==> src/rtl/ofm_requant_pack.sv <==
// Buffers per-column conv sums, requantizes them through a shared 2-stage pipe
// and packs four int8 results per column into 32-bit OFM words.
module ofm_requant_pack #(
    parameter int COL        = 8,
    parameter int SUM_WIDTH  = 32,
    parameter int FIFO_DEPTH = 4
) (
    input  logic                     clk,
    input  logic                     rst,
    input  logic [15:0]              cfg_mult,
    input  logic [4:0]               cfg_shift,
    input  logic                     cfg_relu,
    input  logic [COL*SUM_WIDTH-1:0] sum,
    input  logic [COL-1:0]           sum_valid,
    input  logic                     flush,
    output logic                     ofm_valid,
    input  logic                     ofm_ready,
    output logic [31:0]              ofm_data,
    output logic [$clog2(COL)-1:0]   ofm_col,
    output logic [2:0]               ofm_bytes,
    output logic                     flush_done,
    output logic [COL-1:0]           ovf_err
);
    localparam int CW = $clog2(COL);
    localparam int AW = $clog2(FIFO_DEPTH);
    localparam int PW = SUM_WIDTH + 17;
    localparam logic signed [PW-1:0] SAT_MAX = PW'(127);
    localparam logic signed [PW-1:0] SAT_MIN = PW'(-128);

    // Column FIFOs
    logic [SUM_WIDTH-1:0] fifo_mem [COL][FIFO_DEPTH];
    logic [AW-1:0]        wr_ptr [COL];
    logic [AW-1:0]        rd_ptr [COL];
    logic [AW:0]          fifo_cnt [COL];
    logic [COL-1:0]       nonempty, full, push, pop_vec;

    // Arbiter and pipe
    logic                 en, pop;
    logic [CW-1:0]        gnt, rr_ptr;
    logic [SUM_WIDTH-1:0] pop_data;
    logic signed [PW-1:0] a_ext, b_ext, prod;
    logic                 s1_valid;
    logic signed [PW-1:0] s1_prod;
    logic [CW-1:0]        s1_col;
    logic signed [PW-1:0] rnd, rsum, shifted, relu_r;
    logic [7:0]           sat_byte;
    logic                 s2_valid;
    logic [7:0]           s2_byte;
    logic [CW-1:0]        s2_col;

    // Packer and flush
    logic [1:0]           pend_cnt [COL];
    logic [7:0]           pend_byte [COL][3];
    logic                 flush_pending, drained, part_any;
    logic [CW-1:0]        part_col;
    logic [31:0]          pad_word;

    // Output handshake: a word transfers on any rising edge where ofm_valid and
    // ofm_ready are both high; while ofm_valid && !ofm_ready the whole pipe
    // freezes and the output register holds data/col/bytes unchanged.
    assign en = !(ofm_valid && !ofm_ready);

    always_comb begin
        for (int c = 0; c < COL; c++) begin
            nonempty[c] = (fifo_cnt[c] != '0);
            full[c]     = (fifo_cnt[c] == (AW+1)'(FIFO_DEPTH));
        end
    end

    // Round-robin: first nonempty column at or after rr_ptr, wrapping.
    always_comb begin
        int  idx;
        logic found;
        idx   = 0;
        found = 1'b0;
        gnt   = '0;
        for (int i = 0; i < COL; i++) begin
            idx = int'(rr_ptr) + i;
            if (idx >= COL) idx = idx - COL;
            if (!found && nonempty[idx]) begin
                found = 1'b1;
                gnt   = CW'(idx);
            end
        end
        pop     = en && found;
        pop_vec = '0;
        if (pop) pop_vec[gnt] = 1'b1;
    end

    always_comb begin
        for (int c = 0; c < COL; c++)
            push[c] = sum_valid[c] && (!full[c] || pop_vec[c]);
    end

    always_ff @(posedge clk) begin
        for (int c = 0; c < COL; c++)
            if (push[c]) fifo_mem[c][wr_ptr[c]] <= sum[c*SUM_WIDTH +: SUM_WIDTH];
    end

    always_ff @(posedge clk or posedge rst) begin
        if (rst) begin
            for (int c = 0; c < COL; c++) begin
                wr_ptr[c]   <= '0;
                rd_ptr[c]   <= '0;
                fifo_cnt[c] <= '0;
            end
            ovf_err <= '0;
            rr_ptr  <= '0;
        end else begin
            for (int c = 0; c < COL; c++) begin
                if (push[c])    wr_ptr[c] <= wr_ptr[c] + 1'b1;
                if (pop_vec[c]) rd_ptr[c] <= rd_ptr[c] + 1'b1;
                case ({push[c], pop_vec[c]})
                    2'b10:   fifo_cnt[c] <= fifo_cnt[c] + 1'b1;
                    2'b01:   fifo_cnt[c] <= fifo_cnt[c] - 1'b1;
                    default: fifo_cnt[c] <= fifo_cnt[c];
                endcase
                if (sum_valid[c] && full[c] && !pop_vec[c]) ovf_err[c] <= 1'b1;
            end
            if (pop) rr_ptr <= (gnt == CW'(COL-1)) ? '0 : gnt + 1'b1;
        end
    end

    // Signed sum times zero-extended multiplier; the true product fits in PW bits.
    assign pop_data = fifo_mem[gnt][rd_ptr[gnt]];
    assign a_ext    = {{17{pop_data[SUM_WIDTH-1]}}, pop_data};
    assign b_ext    = {{(SUM_WIDTH+1){1'b0}}, cfg_mult};
    assign prod     = a_ext * b_ext;

    always_comb begin
        rnd      = (cfg_shift == 5'd0) ? '0 : (PW'(1) << (cfg_shift - 5'd1));
        rsum     = s1_prod + rnd;
        shifted  = rsum >>> cfg_shift;
        relu_r   = (cfg_relu && shifted[PW-1]) ? '0 : shifted;
        if (relu_r > SAT_MAX)      sat_byte = 8'h7F;
        else if (relu_r < SAT_MIN) sat_byte = 8'h80;
        else                       sat_byte = relu_r[7:0];
    end

    always_ff @(posedge clk or posedge rst) begin
        if (rst) begin
            s1_valid <= 1'b0;
            s1_prod  <= '0;
            s1_col   <= '0;
            s2_valid <= 1'b0;
            s2_byte  <= '0;
            s2_col   <= '0;
        end else if (en) begin
            s1_valid <= pop;
            if (pop) begin
                s1_prod <= prod;
                s1_col  <= gnt;
            end
            s2_valid <= s1_valid;
            if (s1_valid) begin
                s2_byte <= sat_byte;
                s2_col  <= s1_col;
            end
        end
    end

    // Sums still arriving count as not drained so they land before the flush.
    assign drained = (nonempty == '0) && !s1_valid && !s2_valid && (sum_valid == '0);

    always_comb begin
        part_any = 1'b0;
        part_col = '0;
        for (int c = COL-1; c >= 0; c--) begin
            if (pend_cnt[c] != 2'd0) begin
                part_any = 1'b1;
                part_col = CW'(c);
            end
        end
        pad_word = '0;
        for (int l = 0; l < 3; l++)
            if (2'(l) < pend_cnt[part_col]) pad_word[l*8 +: 8] = pend_byte[part_col][l];
    end

    always_ff @(posedge clk or posedge rst) begin
        if (rst) begin
            for (int c = 0; c < COL; c++) begin
                pend_cnt[c] <= '0;
                for (int l = 0; l < 3; l++) pend_byte[c][l] <= '0;
            end
            ofm_valid     <= 1'b0;
            ofm_data      <= '0;
            ofm_col       <= '0;
            ofm_bytes     <= '0;
            flush_done    <= 1'b0;
            flush_pending <= 1'b0;
        end else begin
            flush_done <= 1'b0;
            if (flush && !flush_pending) flush_pending <= 1'b1;
            if (en) begin
                ofm_valid <= 1'b0;
                if (s2_valid) begin
                    if (pend_cnt[s2_col] == 2'd3) begin
                        ofm_valid        <= 1'b1;
                        ofm_data         <= {s2_byte, pend_byte[s2_col][2],
                                             pend_byte[s2_col][1], pend_byte[s2_col][0]};
                        ofm_col          <= s2_col;
                        ofm_bytes        <= 3'd4;
                        pend_cnt[s2_col] <= 2'd0;
                    end else begin
                        pend_byte[s2_col][pend_cnt[s2_col]] <= s2_byte;
                        pend_cnt[s2_col] <= pend_cnt[s2_col] + 2'd1;
                    end
                end else if (flush_pending && drained) begin
                    if (part_any) begin
                        ofm_valid          <= 1'b1;
                        ofm_data           <= pad_word;
                        ofm_col            <= part_col;
                        ofm_bytes          <= {1'b0, pend_cnt[part_col]};
                        pend_cnt[part_col] <= 2'd0;
                    end else begin
                        flush_done    <= 1'b1;
                        flush_pending <= 1'b0;
                    end
                end
            end
        end
    end

endmodule

==> config.mk <==
export PLATFORM = ihp-sg13g2
export DESIGN_NAME = ofm_requant_pack
export DESIGN_NICKNAME = d
export VERILOG_FILES = /design/src/rtl/ofm_requant_pack.sv
export SDC_FILE = /design/constraint.sdc
export NUM_CORES = 2
export LEC_CHECK = 0
export ABC_AREA = 0
export BUFFER_PORTS_ARGS = -buffer_cell sg13g2_buf_2
export CELL_PAD_IN_SITES_DETAIL_PLACEMENT = 0
export CELL_PAD_IN_SITES_GLOBAL_PLACEMENT = 2
export CORE_ASPECT_RATIO = 1.4
export CORE_MARGIN = 20
export CORE_UTILIZATION = 30
export CTS_CLUSTER_SIZE = 6
export DETAILED_ROUTE_END_ITERATION = 7
export PLACE_DENSITY = 0.71
export SETUP_SLACK_MARGIN = 0.15
export SLEW_MARGIN = 20
export SYNTH_ARGS = -nofsm -noshare
export SYNTH_HDL_FRONTEND = slang
export SYNTH_SLANG_ARGS = --single-unit
==> constraint.sdc <==
create_clock -name clk -period 20 [get_ports clk]
set_input_delay 2 -clock clk [delete_from_list [all_inputs] [get_ports clk]]
set_output_delay 2 -clock clk [all_outputs]
set_load 0.1 [all_outputs]
Word level (Yosys, flattened, before mapping):

Memory sizes are Yosys's and may differ from the RTL's.
Index checks and enable logic that the tools add are counted.

* register bits after elaboration: 381
* latch bits: 0
* bits in writable memories: 1024
* memory bits (read-only): 0
* output and inout bits: 48
* memories kept: 1

Memory list
* fifo_mem: depth 8, bits a word 128, rd ports 1, clocked after Yosys merged registers in 0, write ports 8, RTL line 31 `logic [SUM_WIDTH-1:0] fifo_mem [COL][FIFO_DEPTH];`

* $add $sub $neg: 51
* multipliers: 1
* divide/modulo/power cells: 0
* order comparisons: 47
* equality and inequality tests: 27
* shift-type cells: 2
* multiplexer cells: 172
* bitwise operators: 19
* reduce and logical (&&, ||, !) cells: 121

Operators by type and width (number)
* 128-bit two-way mux: 8
* 32-bit two-way mux: 22
* 32-bit demux with 2-bit select: 8
* 32-bit by 5-bit less-than comparator with 1-bit output, second input constant: 8
* 192-bit bitwise mux: 1
* 24-bit binary-select mux with 3-bit select: 2
* 24-bit two-way mux: 5
* 49-bit two-way mux: 2
* 3-bit two-way mux: 25
* 24-bit demux with 3-bit select: 1
* 32-bit binary-select mux with 2-bit select: 1
* 16-bit two-way mux: 4
* 8-bit two-way mux: 7
* 1-bit two-way mux: 54
* 1-bit logical AND: 51
* 49-bit adder: 1
* 49-bit by 8-bit > comparator with 1-bit output, second input constant: 1
* 49-bit by 8-bit less-than comparator with 1-bit output, second input constant: 1
* 32-bit by 17-bit multiplier with 49-bit output: 1
* 1-bit by 5-bit left shift with 49-bit output, first input constant: 1
* 49-bit by 5-bit >>> shifter with 49-bit output: 1
* 3-bit case mux with 2 select lines: 8
* 4-bit >= comparator, second input constant: 10
* 2-bit nonzero test: 18
* 41 further kinds: 199

Logic depth before layout (Yosys ltp):

* depth after elaboration: 36
* gate-level depth with buffers: 63

Worst setup path before layout:

Ideal clock, no wire load.

* kind: input -> register
* start point: input port cfg_shift[0]
* end point: register s2_byte[4]
* setup time: 138 ps
* arrival: 7357 ps
* path slack: 12505 ps
* cell stages on the path: 53
* cell sequence: buf_4 > and2_1 > buf_2 > and2_1 > buf_1 > nand2_1 > xnor2_1 > a221oi_1 > o21ai_1 > buf_1 > a21o_1 > a22oi_1 > o21ai_1 > buf_2 > a21oi_1 > o21ai_1 > a21o_1 > buf_2 > [... 17 more ...] > and3_1 > buf_2 > and2_1 > nand2_1 > buf_1 > and2_1 > buf_1 > and2_1 > buf_1 > buf_1 > nor3_1 > a221oi_1 > or4_1 > nor4_1 > and4_1 > buf_4 > a21oi_1 > a221oi_1

* longest elaborated chain between the ends: 10
* elaborated cells on any way between the ends: 12
* those cells by class: add/sub (2); order compare (2); shift (2); mux (4); reduce/logical (2)

Ends and longest elaborated chain
* start: declaration: RTL line 11 `input logic [4:0] cfg_shift,`
* 5-bit by 1-bit subtractor with 5-bit output: RTL line 131 `rnd = (cfg_shift == 5'd0) ? '0 : (PW'(1) << (cfg_shift - 5'd1));`
* 1-bit by 5-bit left shift with 49-bit output: RTL line 131
* 49-bit two-way mux: RTL line 131
* 49-bit adder: RTL line 132 `rsum = s1_prod + rnd;`
* 49-bit by 5-bit >>> shifter with 49-bit output *: RTL line 133 `shifted = rsum >>> cfg_shift;`
* 1-bit logical AND: RTL line 134 `relu_r = (cfg_relu && shifted[PW-1]) ? '0 : shifted;`
* 49-bit two-way mux *: RTL line 134
* 49-bit by 8-bit less-than comparator with 1-bit output: RTL line 136 `else if (relu_r < SAT_MIN) sat_byte = 8'h80;`
* 8-bit two-way mux: RTL line 136
* 8-bit two-way mux *: RTL line 135 `if (relu_r > SAT_MAX) sat_byte = 8'h7F;`
* end signal: assignment: RTL line 156 `s2_byte <= sat_byte;`
* end: declaration: RTL line 48 `logic [7:0] s2_byte;`

Every way passes the cells marked *; elsewhere a longest branch is shown, timed or not.
A chain may end at the register's enable or synchronous reset.

Worst setup path in the final report:

* start point: register rr_ptr[0]
* end point: register s1_prod[46]

* longest elaborated chain between the ends: 36
* elaborated cells on any way between the ends: 97
* those cells by class: add/sub (15); mul (1); order compare (8); mux (54); bitwise (2); reduce/logical (16); memory (1)

Ends and longest elaborated chain
* start: declaration: RTL line 39 `logic [CW-1:0] gnt, rr_ptr;`
* start signal: assignment: RTL line 120 `if (pop) rr_ptr <= (gnt == CW'(COL-1)) ? '0 : gnt + 1'b1;`
* parallel branches: the longest is 36 deep, another holds 4-bit by 4-bit subtractor with 5-bit output
* end signal: assignment: RTL line 151 `s1_prod <= prod;`
* end: declaration: RTL line 43 `logic signed [PW-1:0] s1_prod;`

Several ways; the timed one is not identified. The select of a mux whose other input is x is not followed.

==> impl_metrics.tcl <==
set metrics [dict create \
    cts_buffer_depth 4 \
    metal2Wirelength_um 286000 \
    hold_class "reg -> reg" \
    wl_metal3_um 226000 \
    worst_pin_slew_ns 1.77 \
    synth-seq-cells 1404 \
    drt-total-wl_um 548000 \
    portBuffers 337 \
    drv_fanout 0 \
    slew_headroom_pct 29.5 \
    postCtsHoldBufs 0 \
    clk_pin_slew_ns 0.02 \
    cts_tree "built" \
    cts-resized-gates 0 \
    crit_path_top_delay_cell "a221oi_1" \
    required_ns 20.32 \
    drc 0 \
    nets 12700 \
    via_per_inst 6.88 \
    synth_top_cell_by_area "dfrbpq_1" \
    path_max_fanout 8 \
    criticalPathCategory "reg -> reg" \
    grt_setup_unrepaired "no" \
    fin_crit_ns 10.39 \
    synth_area_um2 181000 \
    synth-seq-area-share_pct 37.9 \
    ant_nets 0 \
    ys_types 42 \
    first_iter_violations 6383 \
    area_growth_pct 9.86 \
    cts_setup_buffers 0 \
    r2r_setup_slack_ns 9.61 \
    cts_buffers 308 \
    synth.area.top_cells "dfrbpq_1, mux2_1, xnor2_1" \
    die_h_um 960 \
    finalSetupViolations 0 \
    synth-warning-count 1 \
    dp_hpwl_um 444000 \
    antenna_found_initial 25 \
    diodes 0 \
    dp.cells 12100 \
    timing.hold.ws_ns 0.280 \
    gr-total-overflow 0 \
    path_common_cell "buf_1" \
    row_count 242 \
    status "completed" \
    cp_slowest_stage_delay_ns 0.53 \
    grt_usage_pct 10.1 \
    drive_above_1_share_pct 5.79 \
    die_area_um2 669000 \
    yosys.area.top_type_share_pct 37.9 \
    finalClockSkew_ns 0.0322 \
    critPathLaunchType "flip-flop" \
    gp_congestion 0.539 \
    hold_violations 0 \
    max_freq_mhz 96.3 \
    grt_first_pass_wirelength_um 750000 \
    clock_latency_ns 0.45 \
    postSynthCellCount 11400 \
    start_util_pct 30.2 \
    htreeDepth 6 \
    cp-end-kind "flip-flop" \
    finalMaxSlewViolations 0 \
    cts_root_buffer "buf_16" \
    syn_avg_cell_area_um2 15.9 \
    cts_num_sinks 1404 \
    die_w_um 697 \
    fin_cells 12400 \
    first_global_vias 83600 \
    wl_per_cell_um 44.0 \
    drv_cap 0 \
    io_pins 338 \
    fin_crit_sh_pct 51.9 \
    core_region_area_um2 601000 \
    cp.arrival_ns 10.71 \
    vias 85600 \
    metal4_length_um 35300 \
    n_tap_cell 0 \
    tns_ns 0 \
    drt-pass1-iter-count 7 \
    grt_max_degree 9 \
]
state kept, by name, indices dropped and copies added (netlist names):
name	flops
s2_byte	8
s1_valid	1
s1_col	3
rd_ptr	16
s2_col	3
wr_ptr	16
fifo_cnt	24
ofm_col	3
flush_pending	1
ovf_err	8
s1_prod	48
pend_byte	192
pend_cnt	16
ofm_valid	1
fifo_mem	1024
rr_ptr	3
s2_valid	1
ofm_data	32
ofm_bytes	3
flush_done	1
layout by cell type, fill, tap and decap left out, drive strengths merged, types with 176 or more instances in the layout:
| cell type | count |
|---|---|
| buf | 1606 |
| mux2 | 1417 |
| dfrbpq | 1404 |
| nand2 | 1063 |
| tiehi | 1024 |
| o21ai | 842 |
| xnor2 | 724 |
| nor2 | 678 |
| a21oi | 632 |
| a22oi | 380 |
| nand3 | 289 |
| a21o | 257 |
| xor2 | 252 |
| a221oi | 251 |
| and2 | 249 |
| inv | 242 |
| nand2b | 200 |
| nor3 | 176 |
layout make-up:
cell class	instances	area [um2]
fillers	39000	401000
multi-input cells	8164	97000
flip-flops and latches	1404	68800
clock buffers	329	14900
repair buffers	1277	9880
tie cells	1024	7430
inverters	240	1320
clock inverters	2	18.1
final timing paths:
check / from / endpoint / cells past startpoint
setup reg to reg: rr_ptr[0]$_DFFE_PP0P_ / s1_prod[46]$_DFFE_PP0P_ / 46
hold / removal: ofm_col[1]$_DFFE_PP0P_ / ofm_col[1]$_DFFE_PP0P_ / 2
setup / recovery: rr_ptr[0]$_DFFE_PP0P_ / s1_prod[46]$_DFFE_PP0P_ / 46
hold reg to reg: ofm_col[1]$_DFFE_PP0P_ / ofm_col[1]$_DFFE_PP0P_ / 2
min in group asynchronous: rst / pend_byte[157]$_DFFE_PP0P_ / 2
max in group asynchronous: rst / wr_ptr[2]$_DFFE_PP0P_ / 8
per-layer routing:
layer | global-route usage, % | part of all wire, %
Metal3 | 15.2 | 41
Metal2 | 25.3 | 52
Metal5 | 0 | 0.061
Metal4 | 0.886 | 6.4
cells in the mapped netlist, drive strengths merged:
cell type and number:
or4 17, or3 48, and4 41, nand3b 67, nand2b 200, and3 82
nor4 80, tiehi 1, nor2 678, nor2b 115, o21ai 842, buf 1599
dfrbpq 1404, nand2 1063, mux2 1417, inv 240, and2 249, a21oi 632
nor3 176, a21o 257, or2 95, nand4 95, nand3 289, mux4 114
a221oi 251, a22oi 380, xor2 252, xnor2 724
per-stage QoR:
stage	utilization (%)	setup slack, ns	instance area (um2)
2_1_floorplan	-	11.40	189000
3_3_place_gp	30.7	9.66	184000
3_5_place_dp	30.7	9.66	184000
4_1_cts	33.2	9.66	199000
5_1_grt	33.2	8.72	199000
6_report	33.2	9.61	199000
critical path: cells and delay by family, from the launching register on:
family	cells	cell delay, ns
AO/OA/AOI/OAI	20	4.33
multiplexers	3	0.69
XOR/XNOR	6	1.10
flip-flops	1	0.33
buffers and inverters	8	1.85
AND/OR/NAND/NOR	9	1.91
cell families after synthesis:
family	share of synthesized area [%]
other	0.00400
xor gates and xnor gates	7.81
buffers and inverters	8.64
muxes	16.6
AOI/OAI and AO/OA	13.5
DFF	37.9
and+or+nand+nor	15.6
Power is left out: the tool's default activity adds up to more than one toggle a clock period on the data nets, which glitch-free logic cannot reach.
